### src/rtl/lsu_pkg.sv
// Shared encodings for the data-memory port A load/store unit:
// RISC-V funct3 values, port-A strobe codes and the FSM state type.
package lsu_pkg;

  localparam logic [2:0] F3_B  = 3'b000;
  localparam logic [2:0] F3_H  = 3'b001;
  localparam logic [2:0] F3_W  = 3'b010;
  localparam logic [2:0] F3_BU = 3'b100;
  localparam logic [2:0] F3_HU = 3'b101;

  localparam logic [1:0] WE_NONE = 2'b00;
  localparam logic [1:0] WE_B    = 2'b01;
  localparam logic [1:0] WE_H    = 2'b10;
  localparam logic [1:0] WE_W    = 2'b11;

  // bit 2 = sign-extend, bits 1:0 = size; word reads must carry bit 2
  localparam logic [2:0] RE_NONE = 3'b000;
  localparam logic [2:0] RE_LB   = 3'b101;
  localparam logic [2:0] RE_LH   = 3'b110;
  localparam logic [2:0] RE_LW   = 3'b111;
  localparam logic [2:0] RE_LBU  = 3'b001;
  localparam logic [2:0] RE_LHU  = 3'b010;

  typedef enum logic [1:0] {
    IDLE      = 2'd0,
    LOAD_WAIT = 2'd1,
    RESP      = 2'd2
  } lsu_state_e;

endpackage

### src/rtl/lsu_port_a_if.sv
// Core-side request/response channel of the port-A load/store unit.
// master = core (issues requests), slave = LSU.
interface lsu_port_a_if #(
  parameter int ADDR_WIDTH = 16,
  parameter int DATA_WIDTH = 32
);

  logic                  req_valid;
  logic                  req_ready;
  logic                  req_store;
  logic [2:0]            req_funct3;
  logic [ADDR_WIDTH+1:0] req_addr;
  logic [DATA_WIDTH-1:0] req_wdata;
  logic [4:0]            req_rd;

  logic                  rsp_valid;
  logic                  rsp_ready;
  logic [DATA_WIDTH-1:0] rsp_rdata;
  logic [4:0]            rsp_rd;
  logic                  rsp_fault;
  logic [ADDR_WIDTH+1:0] rsp_badaddr;

  modport master (
    output req_valid, req_store, req_funct3, req_addr, req_wdata, req_rd, rsp_ready,
    input  req_ready, rsp_valid, rsp_rdata, rsp_rd, rsp_fault, rsp_badaddr
  );

  modport slave (
    input  req_valid, req_store, req_funct3, req_addr, req_wdata, req_rd, rsp_ready,
    output req_ready, rsp_valid, rsp_rdata, rsp_rd, rsp_fault, rsp_badaddr
  );

endinterface

### src/rtl/lsu_decode.sv
// Combinational decode of a load/store request into port-A strobes and a fault flag.
// Faulting requests always produce zero strobes.
module lsu_decode
  import lsu_pkg::*;
(
  input  logic       store,
  input  logic [2:0] funct3,
  input  logic [1:0] addr_lo,
  output logic [1:0] we,
  output logic [2:0] re,
  output logic       fault
);

  logic illegal;
  logic misaligned;

  always_comb begin
    we         = WE_NONE;
    re         = RE_NONE;
    illegal    = 1'b0;
    misaligned = 1'b0;

    if (store) begin
      case (funct3)
        F3_B:    we = WE_B;
        F3_H:    we = WE_H;
        F3_W:    we = WE_W;
        default: illegal = 1'b1;
      endcase
    end else begin
      case (funct3)
        F3_B:    re = RE_LB;
        F3_H:    re = RE_LH;
        F3_W:    re = RE_LW;
        F3_BU:   re = RE_LBU;
        F3_HU:   re = RE_LHU;
        default: illegal = 1'b1;
      endcase
    end

    // funct3[1:0] is the access size for every legal encoding
    misaligned = ((funct3[1:0] == 2'b01) && addr_lo[0]) ||
                 ((funct3[1:0] == 2'b10) && (addr_lo != 2'b00));

    fault = illegal || misaligned;
    if (fault) begin
      we = WE_NONE;
      re = RE_NONE;
    end
  end

endmodule

### src/rtl/lsu_port_a.sv
// Single-outstanding load/store initiator on RAM port A. Strobes are driven
// combinationally in the accept cycle only, so each load pulses reA exactly once.
module lsu_port_a
  import lsu_pkg::*;
#(
  parameter int ADDR_WIDTH = 16,
  parameter int DATA_WIDTH = 32
) (
  input  logic                  clk,
  input  logic                  rst,
  lsu_port_a_if.slave           bus,
  output logic [1:0]            weA,
  output logic [2:0]            reA,
  output logic [ADDR_WIDTH+1:0] addrA,
  output logic [DATA_WIDTH-1:0] dinA,
  input  logic [DATA_WIDTH-1:0] doutA
);

  lsu_state_e            state_q, state_d;
  logic [DATA_WIDTH-1:0] rsp_rdata_q, rsp_rdata_d;
  logic [4:0]            rsp_rd_q, rsp_rd_d;
  logic                  rsp_fault_q, rsp_fault_d;
  logic [ADDR_WIDTH+1:0] rsp_badaddr_q, rsp_badaddr_d;

  logic [1:0] dec_we;
  logic [2:0] dec_re;
  logic       dec_fault;
  logic       accept;

  lsu_decode u_decode (
    .store   (bus.req_store),
    .funct3  (bus.req_funct3),
    .addr_lo (bus.req_addr[1:0]),
    .we      (dec_we),
    .re      (dec_re),
    .fault   (dec_fault)
  );

  assign bus.req_ready = (state_q == IDLE) && !rst;
  assign accept        = bus.req_valid && bus.req_ready;

  always_comb begin
    weA   = WE_NONE;
    reA   = RE_NONE;
    addrA = '0;
    dinA  = '0;
    if (accept && !dec_fault) begin
      weA   = dec_we;
      reA   = dec_re;
      addrA = bus.req_addr;
      dinA  = bus.req_store ? bus.req_wdata : '0;
    end
  end

  always_comb begin
    state_d       = state_q;
    rsp_rdata_d   = rsp_rdata_q;
    rsp_rd_d      = rsp_rd_q;
    rsp_fault_d   = rsp_fault_q;
    rsp_badaddr_d = rsp_badaddr_q;

    case (state_q)
      IDLE: begin
        if (accept) begin
          rsp_rd_d      = bus.req_rd;
          rsp_badaddr_d = bus.req_addr;
          rsp_rdata_d   = '0;
          rsp_fault_d   = dec_fault;
          state_d       = (!bus.req_store && !dec_fault) ? LOAD_WAIT : RESP;
        end
      end
      // memory returns read data one cycle after reA
      LOAD_WAIT: begin
        rsp_rdata_d = doutA;
        rsp_fault_d = 1'b0;
        state_d     = RESP;
      end
      RESP: begin
        if (bus.rsp_ready) state_d = IDLE;
      end
      default: state_d = IDLE;
    endcase
  end

  always_ff @(posedge clk) begin
    if (rst) begin
      state_q       <= IDLE;
      rsp_rdata_q   <= '0;
      rsp_rd_q      <= '0;
      rsp_fault_q   <= 1'b0;
      rsp_badaddr_q <= '0;
    end else begin
      state_q       <= state_d;
      rsp_rdata_q   <= rsp_rdata_d;
      rsp_rd_q      <= rsp_rd_d;
      rsp_fault_q   <= rsp_fault_d;
      rsp_badaddr_q <= rsp_badaddr_d;
    end
  end

  assign bus.rsp_valid   = (state_q == RESP);
  assign bus.rsp_rdata   = rsp_rdata_q;
  assign bus.rsp_rd      = rsp_rd_q;
  assign bus.rsp_fault   = rsp_fault_q;
  assign bus.rsp_badaddr = rsp_badaddr_q;

endmodule

### src/flat_wrapper.sv
// flat-port wrapper written by rule: the top's interface ports become plain ports
module lsu_port_a_flat import lsu_pkg::*;
#(
  parameter int ADDR_WIDTH = 16,
  parameter int DATA_WIDTH = 32
)
  (clk, rst, weA, reA, addrA, dinA, doutA, bus_req_valid, bus_req_store, bus_req_funct3, bus_req_addr, bus_req_wdata, bus_req_rd, bus_rsp_ready, bus_req_ready, bus_rsp_valid, bus_rsp_rdata, bus_rsp_rd, bus_rsp_fault, bus_rsp_badaddr);
  lsu_port_a_if #(.ADDR_WIDTH(ADDR_WIDTH), .DATA_WIDTH(DATA_WIDTH)) bus_i ();
  input  logic clk;
  input  logic rst;
  output logic [1:0] weA;
  output logic [2:0] reA;
  output logic [ADDR_WIDTH+1:0] addrA;
  output logic [DATA_WIDTH-1:0] dinA;
  input  logic [DATA_WIDTH-1:0] doutA;
  input wire logic [$bits(bus_i.req_valid)-1:0] bus_req_valid;
  input wire logic [$bits(bus_i.req_store)-1:0] bus_req_store;
  input wire logic [$bits(bus_i.req_funct3)-1:0] bus_req_funct3;
  input wire logic [$bits(bus_i.req_addr)-1:0] bus_req_addr;
  input wire logic [$bits(bus_i.req_wdata)-1:0] bus_req_wdata;
  input wire logic [$bits(bus_i.req_rd)-1:0] bus_req_rd;
  input wire logic [$bits(bus_i.rsp_ready)-1:0] bus_rsp_ready;
  output wire logic [$bits(bus_i.req_ready)-1:0] bus_req_ready;
  output wire logic [$bits(bus_i.rsp_valid)-1:0] bus_rsp_valid;
  output wire logic [$bits(bus_i.rsp_rdata)-1:0] bus_rsp_rdata;
  output wire logic [$bits(bus_i.rsp_rd)-1:0] bus_rsp_rd;
  output wire logic [$bits(bus_i.rsp_fault)-1:0] bus_rsp_fault;
  output wire logic [$bits(bus_i.rsp_badaddr)-1:0] bus_rsp_badaddr;
  assign bus_i.req_valid = bus_req_valid;
  assign bus_i.req_store = bus_req_store;
  assign bus_i.req_funct3 = bus_req_funct3;
  assign bus_i.req_addr = bus_req_addr;
  assign bus_i.req_wdata = bus_req_wdata;
  assign bus_i.req_rd = bus_req_rd;
  assign bus_i.rsp_ready = bus_rsp_ready;
  assign bus_req_ready = bus_i.req_ready;
  assign bus_rsp_valid = bus_i.rsp_valid;
  assign bus_rsp_rdata = bus_i.rsp_rdata;
  assign bus_rsp_rd = bus_i.rsp_rd;
  assign bus_rsp_fault = bus_i.rsp_fault;
  assign bus_rsp_badaddr = bus_i.rsp_badaddr;
  lsu_port_a #(.ADDR_WIDTH(ADDR_WIDTH), .DATA_WIDTH(DATA_WIDTH)) u_core (.clk(clk), .rst(rst), .bus(bus_i), .weA(weA), .reA(reA), .addrA(addrA), .dinA(dinA), .doutA(doutA));
endmodule
### config.mk
export PLATFORM = ihp-sg13g2
export DESIGN_NAME = lsu_port_a_flat
export DESIGN_NICKNAME = d
export VERILOG_FILES = /design/src/rtl/lsu_pkg.sv /design/src/rtl/lsu_port_a_if.sv /design/src/rtl/lsu_decode.sv /design/src/rtl/lsu_port_a.sv /design/src/flat_wrapper.sv
export SDC_FILE = /design/constraint.sdc
export NUM_CORES = 1
export LEC_CHECK = 0
export BUFFER_PORTS_ARGS = -buffer_cell sg13g2_buf_2
export CAP_MARGIN = 20
export CORE_MARGIN = 20
export CORE_UTILIZATION = 39
export DETAILED_ROUTE_END_ITERATION = 6
export PLACE_DENSITY = 0.9
export SETUP_SLACK_MARGIN = 0.5
export SYNTH_ARGS = -nofsm -noshare
export SYNTH_HDL_FRONTEND = slang
export SYNTH_SLANG_ARGS = --single-unit
export TNS_END_PERCENT = 10
### constraint.sdc
create_clock -name clk -period 1 [get_ports clk]
set_input_delay 0 -clock clk [delete_from_list [all_inputs] [get_ports clk]]
set_output_delay 0 -clock clk [all_outputs]
set_load 0.02 [all_outputs]
# After elaboration in Yosys (flattened, before gate mapping)
# Cells that the tools add are included.
# totals
wordCells	57
output_inout_bits	113
ff_bits	58
inputBits	95
# classes
n_mux	22
n_eq_ne	10
reduce_logical	20
# ops
cell	n
two-way mux 32 bit	3
one-hot mux 32 bit (2 select lines)	1
two-way mux 18 bit	1
one-hot mux 3 bit (5 select lines)	1
two-way mux 2 bit	6
one-hot mux 2 bit (3 select lines)	2
two-way mux 3 bit	3
== test 3 bit (second input constant)	2
logical AND 1 bit	6
AND reduction 2 bit	3
OR reduction 5 bit	1
== test 2 x 1 -> 1 bit (second input constant)	2
== test 2 bit (second input constant)	2
two-way mux 1 bit	4
nonzero test 2 bit	2
== test 3 x 1 -> 1 bit (second input constant)	1
== test 3 x 2 -> 1 bit (second input constant)	1
zero test 1 bit	3
zero test 3 bit	1
OR reduction 3 bit	1
zero test 2 bit	1
logical OR 1 bit	2
!= test 2 x 1 -> 1 bit (second input constant)	1
!= test 2 bit (second input constant)	1
one-hot mux 1 bit (2 select lines)	1

# Depth between registers and ports, before layout
# Gate-level depths: netlist (run 1).
# depth
ltp_word	10
mapped_depth	6
depth_no_buf	4

# By module
# A second synthesis (run 1) with hierarchy kept.
# hier_totals
hier_cells	320
area_unflattened_um2	5521.2
# modules_own_cells
module	area_per_inst_um2	cells_per_inst	instances
lsu_port_a	5303.5	299	1
lsu_decode	217.7	21	1

# Least setup slack after synthesis (run 1)
# OpenSTA, ideal clock, no wires.
# synth_timing
kind	flip-flop to output port
from	register u_core.state_q[0]
to	output dinA[10]
t_required_ns	1.000
path_stages_with_launch	6
arrival_time_ns	1.093
slack_ns	-0.093
path_cell_list	dfrbpq_1 nor3_2 nand2_1 nor4_2 buf_8 and2_1
# synth_via
elab_chain_cells	5
# synth_lines
item	line_no	source
start, declared	lsu_port_a.sv:19	lsu_state_e state_q, state_d;
start signal, assigned	lsu_port_a.sv:93	state_q <= state_d;
zero test 2 bit	lsu_port_a.sv:39	assign bus.req_ready = (state_q == IDLE) && !rst;
logical AND 1 bit	lsu_port_a.sv:39	
net bus_req_ready	flat_wrapper.sv:23	output wire logic [$bits(bus_i.req_ready)-1:0] bus_req_ready;
logical AND 1 bit	lsu_port_a.sv:40	assign accept = bus.req_valid && bus.req_ready;
logical AND 1 bit	lsu_port_a.sv:47	if (accept && !dec_fault) begin
two-way mux 32 bit	lsu_port_a.sv:47	
end, declared	flat_wrapper.sv:14	output logic [DATA_WIDTH-1:0] dinA;
# The timed path passes the listed nets, and every way through them passes these cells.

# Worst setup path in the final report (run 1)
# layout_timing
from	register u_core.state_q[1]
to	output addrA[14]
# layout_via
elab_chain_cells	5
# layout_lines
item	line_no	source
zero test 2 bit	lsu_port_a.sv:39	
logical AND 1 bit	lsu_port_a.sv:39	
logical AND 1 bit	lsu_port_a.sv:40	
logical AND 1 bit	lsu_port_a.sv:47	
two-way mux 18 bit	lsu_port_a.sv:47	
end, declared	flat_wrapper.sv:13	output logic [ADDR_WIDTH+1:0] addrA;
# Every way passes these cells.

==> results of run 1 <==
-- metal layers --
metal | vias up | wire, um | global-route usage (%) | part of all wire (%)
Metal2 | 1855 | 14100 | 36.1 | 59
Metal1 | 1673 | - | - | -
Metal4 | 2 | 2460 | 1.55 | 10
Metal5 | - | 7 | 0 | 0.029
Metal3 | 266 | 7180 | 12.4 | 30
-- final timing paths --
path	start	end	slack [ns]	cells past startpoint
worst max-delay path	u_core.state_q[1]$_SDFFE_PP0P_	addrA[14]	-0.40	7
worst max register to register	u_core.state_q[1]$_SDFFE_PP0P_	u_core.bus.rsp_rd[4]$_SDFFE_PP0P_	-0.18	9
worst min register to register	u_core.bus.rsp_rd[3]$_SDFFE_PP0P_	u_core.bus.rsp_rd[3]$_SDFFE_PP0P_	0.30	2
worst min-delay path	bus_req_addr[13]	u_core.bus.rsp_badaddr[13]$_SDFFE_PP0P_	-0.14	3
-- layout make-up --
class | instances | area (um2) | share of cell area (%)
clock buffers | 26 | 457 | 4.45
inverters | 30 | 165 | 1.61
multi-input cells | 186 | 1890 | 18.4
repair buffers | 298 | 4370 | 42.5
tie cells | 58 | 421 | 4.10
clock inverters | 6 | 32.7 | 0.318
flip-flops and latches | 58 | 2940 | 28.6
-- what timing repair did --
| action | CTS | global route |
|---|---|---|
| setup endpoints to repair | 171 | 171 |
| setup buffers | 6 | 10 |
| gates resized for setup | 139 | 72 |
| endpoints found under the hold margin | 57 | 18 |
| pin swaps | 23 | 15 |
-- power by group --
| group | total, mW | switching [mW] | internal (mW) |
|---|---|---|---|
| Combinational | 0.882 | 0.393 | 0.489 |
| Sequential | 3.30 | 0.0446 | 3.25 |
| Clock | 2.13 | 0.810 | 1.32 |
-- synth_stat cells, drive strengths merged --
master	instances	area, um2
a21o	1	12.7
a21oi	24	223
a22oi	32	347
and2	36	327
buf	18	185
dfrbpq	58	2840
inv	30	163
nand2	45	327
nand2b	5	45.4
nor2	8	61.7
nor2b	22	200
nor3	2	25.4
nor4	2	43.5
o21ai	7	63.5
or2	1	9.07
tiehi	1	7.26
xor2	1	14.5
-- worst reg2reg max path, stage by stage (launching register included) --
cell and delay [ns]:
dfrbpq_2 0.19, nor3_2 0.15, buf_2 0.12, and2_2 0.17, buf_8 0.12, buf_8 0.08
buf_16 0.07, buf_16 0.07, nand2_2 0.05, o21ai_1 0.04
-- metrics by stage --
stage                     setup TNS, ns  worst slack, ns  cell area (um2)  hold WS, ns
after floorplan                   -2.40          -0.0815             5340       0.0446
after global placement                0           0.0426             7390        0.161
after detailed placement        -0.0916          -0.0331             7390        0.169
after CTS                        -14.12           -0.295             9640       -0.151
after global routing             -24.59           -0.485            10300       -0.162
final                            -20.43           -0.403            10300       -0.137
-- logic make-up (layout without fill, tap and decap cells) --
logic type                after synthesis  count (layout)  synth area share (%)
and+or+nand+nor                       121             121                  21.2
xor gates and xnor gates                1               1                 0.296
DFF                                    58              58                  58.0
other                                   1              58                 0.148
buffers and inverters                  48             360                  7.12
AOI/OAI and AO/OA                      64              64                  13.2
-- flip-flops by register name (all words and copies together), names as in the netlist --
name,flops
u_core.bus.rsp_rdata,32
u_core.bus.rsp_rd,5
u_core.state_q,2
u_core.bus.rsp_fault,1
u_core.bus.rsp_badaddr,18
==> impl_metrics.json, run 1 <==
{
  "finalCritPeriodShare_pct": 140,
  "io_buffers": 207,
  "grt_pass1_wl_um": 28800,
  "clk_latency_ns": 0.33,
  "grt_max_degree": 17,
  "rsz0062_at_grt": "yes",
  "final_common_cell": "buf_2",
  "grt_overflow": 0,
  "path_cells": "nor3_2 -> buf_2 -> and2_2 -> buf_8 -> nand2_2 -> nor2b_1 -> buf_2",
  "cts-root-buf": "buf_4",
  "start_kind": "register",
  "fanout_violations": 1,
  "ioPinCount": 208,
  "cts_buffers": 17,
  "slowest_stage": "dfrbpq_2",
  "first_global_vias": 3371,
  "cp_top_family": "simple AND/OR/NAND/NOR gates",
  "grtUsageTotal_pct": 11.7,
  "final_util_pct": 86.8,
  "violations": "negative hold slack, max-fanout violations, negative setup slack",
  "drtIter0Drc": 396,
  "synth_seq_cells": 58,
  "hold_viol_final": 18,
  "gp_congestion": 0.615,
  "core_mm2": 0.0118,
  "total_power_mw": 6.31,
  "cts_hold_repair.buffers": 39,
  "synth_area_mm2": 0.00490,
  "path_clk_slew_ns": 0.04,
  "cpMostUsedCell": "buf_2",
  "wl_per_cell_um": 35.9,
  "cts.sinks": 58,
  "end_kind": "primary output",
  "drive_above_1_share_pct": 56.0,
  "via_per_inst": 5.73,
  "fin_skew_ns": 0.00719,
  "slew_headroom_pct": 89.7,
  "die_w_um": 152,
  "status": "finished, violations left",
  "worstMarginPinSlew_ns": 0.258,
  "final_cell_mix": "145 x buf_2, 104 x buf_8, 58 x tiehi, 54 x dfrbpq_2, 39 x dlygate4sd3_1",
  "num_vias": 3796,
  "avgSynthCellArea_um2": 16.7,
  "fin_cells": 662,
  "path_buf_inv": 3,
  "dp.cells": 575,
  "vdd_drop_max_mv": 11.1,
  "cts.path.max_buffers": 2,
  "timing.max_cap.violations": 0,
  "critPathKind": "reg2out",
  "p_per_area_mw_per_mm2": 615,
  "drtPass1Iterations": 5,
  "die_h_um": 152,
  "cts_tree": "done",
  "fillCellCount": 356,
  "setup_slack_ns": -0.403,
  "nets": 744,
  "ant_nets": 0,
  "cp.required_ns": 1.00,
  "finalSetupViolCount": 87,
  "syn2layout_area_growth_pct": 110,
  "p_leak_nw": 243,
  "max_freq_mhz": 713,
  "slew_viol_final": 0,
  "ys_warn_count": 1,
  "rows": 28,
  "yosysSeqAreaShare_pct": 58.0,
  "routed_wl_um": 23800,
  "post-dp-hpwl_um": 13600,
  "cpPeakStageDelay_ns": 0.19,
  "synth.distinct_cells": 22,
  "critical_path_arrival_ns": 1.40,
  "min_path_type": "in2reg",
  "fp.dieArea_mm2": 0.0231,
  "initial_core_util_pct": 41.4,
  "antenna_found_initial": 0,
  "cp_max_fo": 8,
  "layout_min_cycle_time_ns": 1.40,
  "route.detailed.drc": 0,
  "htreeDepth": 4,
  "netlist_instances": 293,
  "hold-worst-slack_ns": -0.137,
  "taps": 0,
  "antenna_cells": 0
}
(Power assumes the default switching activity.)
==> run 2, diff against run 1 <==
--- a/config.mk
+++ b/config.mk
@@ -5,12 +5,14 @@
 export SDC_FILE = /design/constraint.sdc
 export NUM_CORES = 1
 export LEC_CHECK = 0
+export ABC_CLOCK_PERIOD_IN_PS = 1000
 export BUFFER_PORTS_ARGS = -buffer_cell sg13g2_buf_2
 export CAP_MARGIN = 20
 export CORE_MARGIN = 20
 export CORE_UTILIZATION = 39
 export DETAILED_ROUTE_END_ITERATION = 6
-export PLACE_DENSITY = 0.9
+export PLACE_DENSITY = 0.88
+export REMOVE_ABC_BUFFERS = 1
 export SETUP_SLACK_MARGIN = 0.5
 export SYNTH_ARGS = -nofsm -noshare
 export SYNTH_HDL_FRONTEND = slang
==> impl_metrics.json, run 2 (synthesis results as in run 1) <==
{
  "status": "finished, violations left",
  "violations": "negative hold slack, max-fanout violations, negative setup slack",
  "wl_per_cell_um": 31.1,
  "start_kind": "register",
  "worstMarginPinSlew_ns": 0.186,
  "min_path_type": "in2reg",
  "switching_power_mw": 1.11,
  "fin_skew_ns": 0.00342,
  "grt_overflow": 0,
  "tns_ns": -16.04,
  "wl_metal2_um": 10200,
  "cp.required_ns": 1.00,
  "antenna_found_initial": 0,
  "timing.max_cap.violations": 0,
  "rrSetupSlack_ns": -0.06,
  "pwr-share-clk_pct": 32.1,
  "cpMostUsedCell": "buf_8",
  "end_kind": "primary output",
  "largest_reg_flops": 32,
  "pwr-share-seq_pct": 54.3,
  "drive_above_1_share_pct": 50.2,
  "grtUsageTotal_pct": 11.4,
  "whs_endpoint": "u_core.bus.rsp_badaddr[8]$_SDFFE_PP0P_",
  "grt_pass1_wl_um": 28600,
  "hold_viol_final": 18,
  "path_clk_slew_ns": 0.03,
  "ant_nets": 0,
  "rsz0062_at_grt": "yes",
  "grt_max_degree": 17,
  "r2r_end": "u_core.bus.rsp_rdata[18]$_SDFFE_PP0P_",
  "cts-root-buf": "buf_4",
  "hold-worst-slack_ns": -0.148,
  "die_h_um": 152,
  "cts_tree": "done",
  "drtPass1Iterations": 5,
  "antenna_cells": 0,
  "cpPeakStageDelay_ns": 0.19,
  "p_per_area_mw_per_mm2": 617,
  "routed_wl_um": 20200,
  "first_global_vias": 3525,
  "p_int_mw": 4.94,
  "vdd_drop_max_mv": 12.6,
  "gp_congestion": 0.660,
  "slew_headroom_pct": 92.6,
  "setup_slack_ns": -0.315,
  "power_switching_share_pct": 18.3,
  "finalSetupViolCount": 79,
  "num_vias": 3468,
  "critPathKind": "reg2out",
  "cts.path.max_buffers": 2,
  "layout_min_cycle_time_ns": 1.32,
  "min_from": "bus_req_addr[8]",
  "nets": 740,
  "taps": 0,
  "p_leak_nw": 262,
  "total_power_mw": 6.05,
  "combPwrFrac_pct": 13.6,
  "cts.sinks": 58,
  "die_w_um": 152,
  "clk_latency_ns": 0.33,
  "fanout_violations": 1,
  "route.detailed.drc": 0,
  "finalCritPeriodShare_pct": 132,
  "metal4WireLength_um": 1220,
  "dr_wl_metal3_um": 8700,
  "rows": 28,
  "syn2layout_area_growth_pct": 100,
  "ioPinCount": 208,
  "cts_hold_repair.buffers": 39,
  "final_common_cell": "buf_2",
  "drtIter0Drc": 305,
  "path_cells": "nor3_2 -> nand2_2 -> nor4_2 -> buf_4 -> buf_8 -> and2_1 -> buf_8",
  "cts_buffers": 17,
  "final_cell_mix": "159 x buf_2, 87 x buf_8, 58 x tiehi, 39 x dlygate4sd3_1, 36 x inv_1",
  "initial_core_util_pct": 41.4,
  "fp.dieArea_mm2": 0.0231,
  "critical_path_arrival_ns": 1.32,
  "post-dp-hpwl_um": 13500,
  "cp_max_fo": 8,
  "fillCellCount": 373,
  "max_freq_mhz": 760,
  "core_mm2": 0.0118,
  "slew_viol_final": 0,
  "via_per_inst": 5.34,
  "io_buffers": 207,
  "worst_hold_path.num_cells": 3,
  "worstRegToRegCells": 7,
  "slowest_stage": "dfrbpq_2",
  "htreeDepth": 4,
  "r2r_start": "u_core.state_q[0]$_SDFFE_PP0P_"
}
## run 2: changes by cell type in the layout (fill, tap and decap cells not counted), moves of 11 or more
cell      before  now
buf_8        104   87
buf_2        145  159
a21oi_1       11   22
dfrbpq_1       4   25
dfrbpq_2      54   33
a21oi_2       13    2
## run 2: layer usage
layer | vias up | global-route usage [%] | share of wire, %
Metal2 | 1630 | 28.7 | 51
Metal4 | 4 | 0.904 | 6.1
Metal5 | - | 0 | 0.064
Metal3 | 179 | 17.3 | 43
Metal1 | 1655 | - | -
## run 2: stage by stage
step / setup slack (ns) / std cells / instance area [um2] / util, %
floorplan: -0.769 / 332 / 5130 / -
global placement: 0.0165 / 575 / 7340 / 62.0
detailed placement: -0.0191 / 575 / 7340 / 62.0
CTS: -0.254 / 644 / 9550 / 80.7
global route: -0.410 / 649 / 9810 / 82.8
finish: -0.315 / 649 / 9810 / 82.8
## run 2: worst max path at each step
stage / startpoint / to / slack, ns
6_report: u_core.state_q[0]$_SDFFE_PP0P_ / dinA[14] / -0.32
5_1_grt: u_core.state_q[0]$_SDFFE_PP0P_ / dinA[22] / -0.41
4_1_cts: u_core.state_q[0]$_SDFFE_PP0P_ / dinA[16] / -0.25
3_5_place_dp: u_core.state_q[1]$_SDFFE_PP0P_ / dinA[2] / -0.02
3_3_place_gp: u_core.state_q[0]$_SDFFE_PP0P_ / u_core.bus.rsp_rdata[21]$_SDFFE_PP0P_ / 0.02
2_1_floorplan: u_core.state_q[0]$_SDFFE_PP0P_ / weA[0] / -0.77
## run 2: critical path: cells and delay by family (launching register included)
kind          cells  cell delay [ns]
buf+inv           3             0.36
simple gates      4             0.45
flops             1             0.19
## run 2: cell type report
class / count / area [um2] / area share [%]
inverters: 30 / 163 / 1.67
tie cells: 58 / 421 / 4.29
multi-input cells: 186 / 1820 / 18.6
flip-flops and latches: 58 / 2900 / 29.6
clock inverters: 6 / 32.7 / 0.333
repair buffers: 294 / 4070 / 41.5
clock buffers: 17 / 392 / 4.00
## run 2: power by group through the flow
stage          combinational [mW]  clock, mW  sequential (mW)
5_1_grt                     0.871       2.07             3.29
4_1_cts                     0.750       1.94             3.28
3_5_place_dp                0.513          0             3.28
6_report                    0.822       1.94             3.29
2_1_floorplan               0.174          0             3.32
3_3_place_gp                0.498          0             3.28
## run 2: timing repair
| action | 4_1_cts | 5_1_grt |
|---|---|---|
| pin swaps | 38 | 6 |
| gates resized for setup | 131 | 31 |
| hold endpoints to repair | 57 | 18 |
| cloned | 0 | 0 |
| setup endpoints to repair | 171 | 171 |
| setup buffers | 7 | 5 |
==> run 3, diff against run 2 <==
--- a/config.mk
+++ b/config.mk
@@ -10,8 +10,9 @@
 export CAP_MARGIN = 20
 export CORE_MARGIN = 20
 export CORE_UTILIZATION = 39
+export CTS_CLUSTER_DIAMETER = 50
 export DETAILED_ROUTE_END_ITERATION = 6
-export PLACE_DENSITY = 0.88
+export PLACE_DENSITY = 0.78
 export REMOVE_ABC_BUFFERS = 1
 export SETUP_SLACK_MARGIN = 0.5
 export SYNTH_ARGS = -nofsm -noshare
==> impl_metrics.json, run 3 (synthesis results as in run 1) <==
{
  "critPathKind": "reg2out",
  "syn2layout_area_growth_pct": 98.6,
  "num_vias": 3329,
  "htreeDepth": 4,
  "ioPinCount": 208,
  "p_per_area_mw_per_mm2": 617,
  "die_w_um": 152,
  "min_path_type": "in2reg",
  "fillCellCount": 424,
  "worstMarginPinSlew_ns": 0.268,
  "cts.path.max_buffers": 2,
  "grt_max_degree": 17,
  "critical_path_arrival_ns": 1.29,
  "path_clk_slew_ns": 0.03,
  "clk_latency_ns": 0.33,
  "total_power_mw": 6.00,
  "via_per_inst": 5.11,
  "cts_buffers": 17,
  "wl_per_cell_um": 30.0,
  "fin_skew_ns": 0.00411,
  "route.detailed.drc": 0,
  "cts.sinks": 58,
  "grt_pass1_wl_um": 26800,
  "hold_viol_final": 18,
  "io_buffers": 207,
  "start_kind": "register",
  "grt_overflow": 0,
  "ant_nets": 0,
  "hold-worst-slack_ns": -0.138,
  "rrSetupSlack_ns": -0.10,
  "largest_reg_flops": 32,
  "cts_tree": "done",
  "nets": 742,
  "setup_slack_ns": -0.293,
  "multi_input_area_mm2": 0.00183,
  "gp_congestion": 0.652,
  "place_area_mm2": 0.00726,
  "cp.required_ns": 1.00,
  "slew_headroom_pct": 89.3,
  "antenna_found_initial": 0,
  "cp_max_fo": 8,
  "taps": 0,
  "slew_viol_final": 0,
  "finalSetupViolCount": 87,
  "layout_min_cycle_time_ns": 1.29,
  "fp.dieArea_mm2": 0.0231,
  "cts_hold_repair.buffers": 40,
  "drive_above_1_share_pct": 49.9,
  "post-dp-hpwl_um": 13200,
  "violations": "negative hold slack, max-fanout violations, negative setup slack",
  "grtUsageTotal_pct": 10.8,
  "rows": 28,
  "timing.max_cap.violations": 0,
  "status": "finished, violations left",
  "die_h_um": 152,
  "vdd_drop_max_mv": 9.56,
  "first_global_vias": 3302,
  "final_cell_area_mm2": 0.00973,
  "antenna_cells": 0,
  "core_mm2": 0.0118,
  "routed_wl_um": 19600,
  "finalCritPeriodShare_pct": 129,
  "cts-root-buf": "buf_4",
  "rsz0062_at_grt": "yes",
  "end_kind": "primary output",
  "drtPass1Iterations": 4,
  "regArea_mm2": 0.00290,
  "final_cell_mix": "159 x buf_2, 88 x buf_8, 58 x tiehi, 40 x dlygate4sd3_1, 36 x inv_1",
  "final_common_cell": "buf_2",
  "drtIter0Drc": 277,
  "p_leak_nw": 255,
  "max_freq_mhz": 773,
  "initial_core_util_pct": 41.4,
  "fanout_violations": 1
}
run 3: changes by cell type in the layout (fill, tap and decap cells not counted), sizes merged:
cell / previous run / this run
buf: 272 / 273
dlygate4sd3: 39 / 40
run 3: per-stage QoR:
step	TNS [ns]	utilization [%]	std cells	setup slack [ns]	hold WS, ns
final	-16.47	82.2	651	-0.293	-0.138
after global routing	-24.40	82.2	651	-0.373	-0.152
after CTS	-16.78	78.3	640	-0.326	-0.146
after detailed placement	-0.849	61.3	572	-0.0486	0.165
after global placement	0	61.3	572	0.00981	0.159
after floorplan	-36.81	-	332	-0.769	0.0419
run 3: worst paths after layout:
check / from / to / cells after the start
worst max-delay path: u_core.state_q[0]$_SDFFE_PP0P_ / dinA[20] / 7
worst min register to register: u_core.bus.rsp_fault$_SDFFE_PP0P_ / u_core.bus.rsp_fault$_SDFFE_PP0P_ / 2
worst min-delay path: bus_req_addr[8] / u_core.bus.rsp_badaddr[8]$_SDFFE_PP0P_ / 3
worst max register to register: u_core.state_q[0]$_SDFFE_PP0P_ / u_core.bus.rsp_rdata[18]$_SDFFE_PP0P_ / 6
run 3: area by class of cell:
type                    instances  share of cell area [%]
clock inverters                 6                   0.336
repair buffers                296                    41.0
flip-flops and latches         58                    29.9
clock buffers                  17                    4.03
inverters                      30                    1.68
multi-input cells             186                    18.8
tie cells                      58                    4.33
run 3: timing repair:
item,4_1_cts,5_1_grt
resized for setup,105,64
setup buffers,5,11
pin swaps,27,23
hold endpoints to repair,57,18
endpoints found under the setup margin,171,171
run 3: critical path: stages, from the launching register on:
cell and delay [ns]:
dfrbpq_2 0.19, nor3_2 0.11, nand2_2 0.08, nor4_2 0.15, buf_2 0.15, buf_8 0.09, and2_2 0.12, buf_8 0.08
run 3: power breakdown:
part           internal, mW  switching, mW  total (mW)
combinational         0.462          0.342       0.804
clock                  1.22          0.692        1.91
sequential             3.25         0.0387        3.29
total                  4.93           1.07        6.00
run 3: layer usage:
layer / routed length (um) / GRT usage [%] / vias up
Metal4: 802 / 0.0983 / 0
Metal5: 0 / 0 / -
Metal2: 10300 / 27.5 / 1545
Metal1: - / - / 1654
Metal3: 8450 / 16.8 / 130
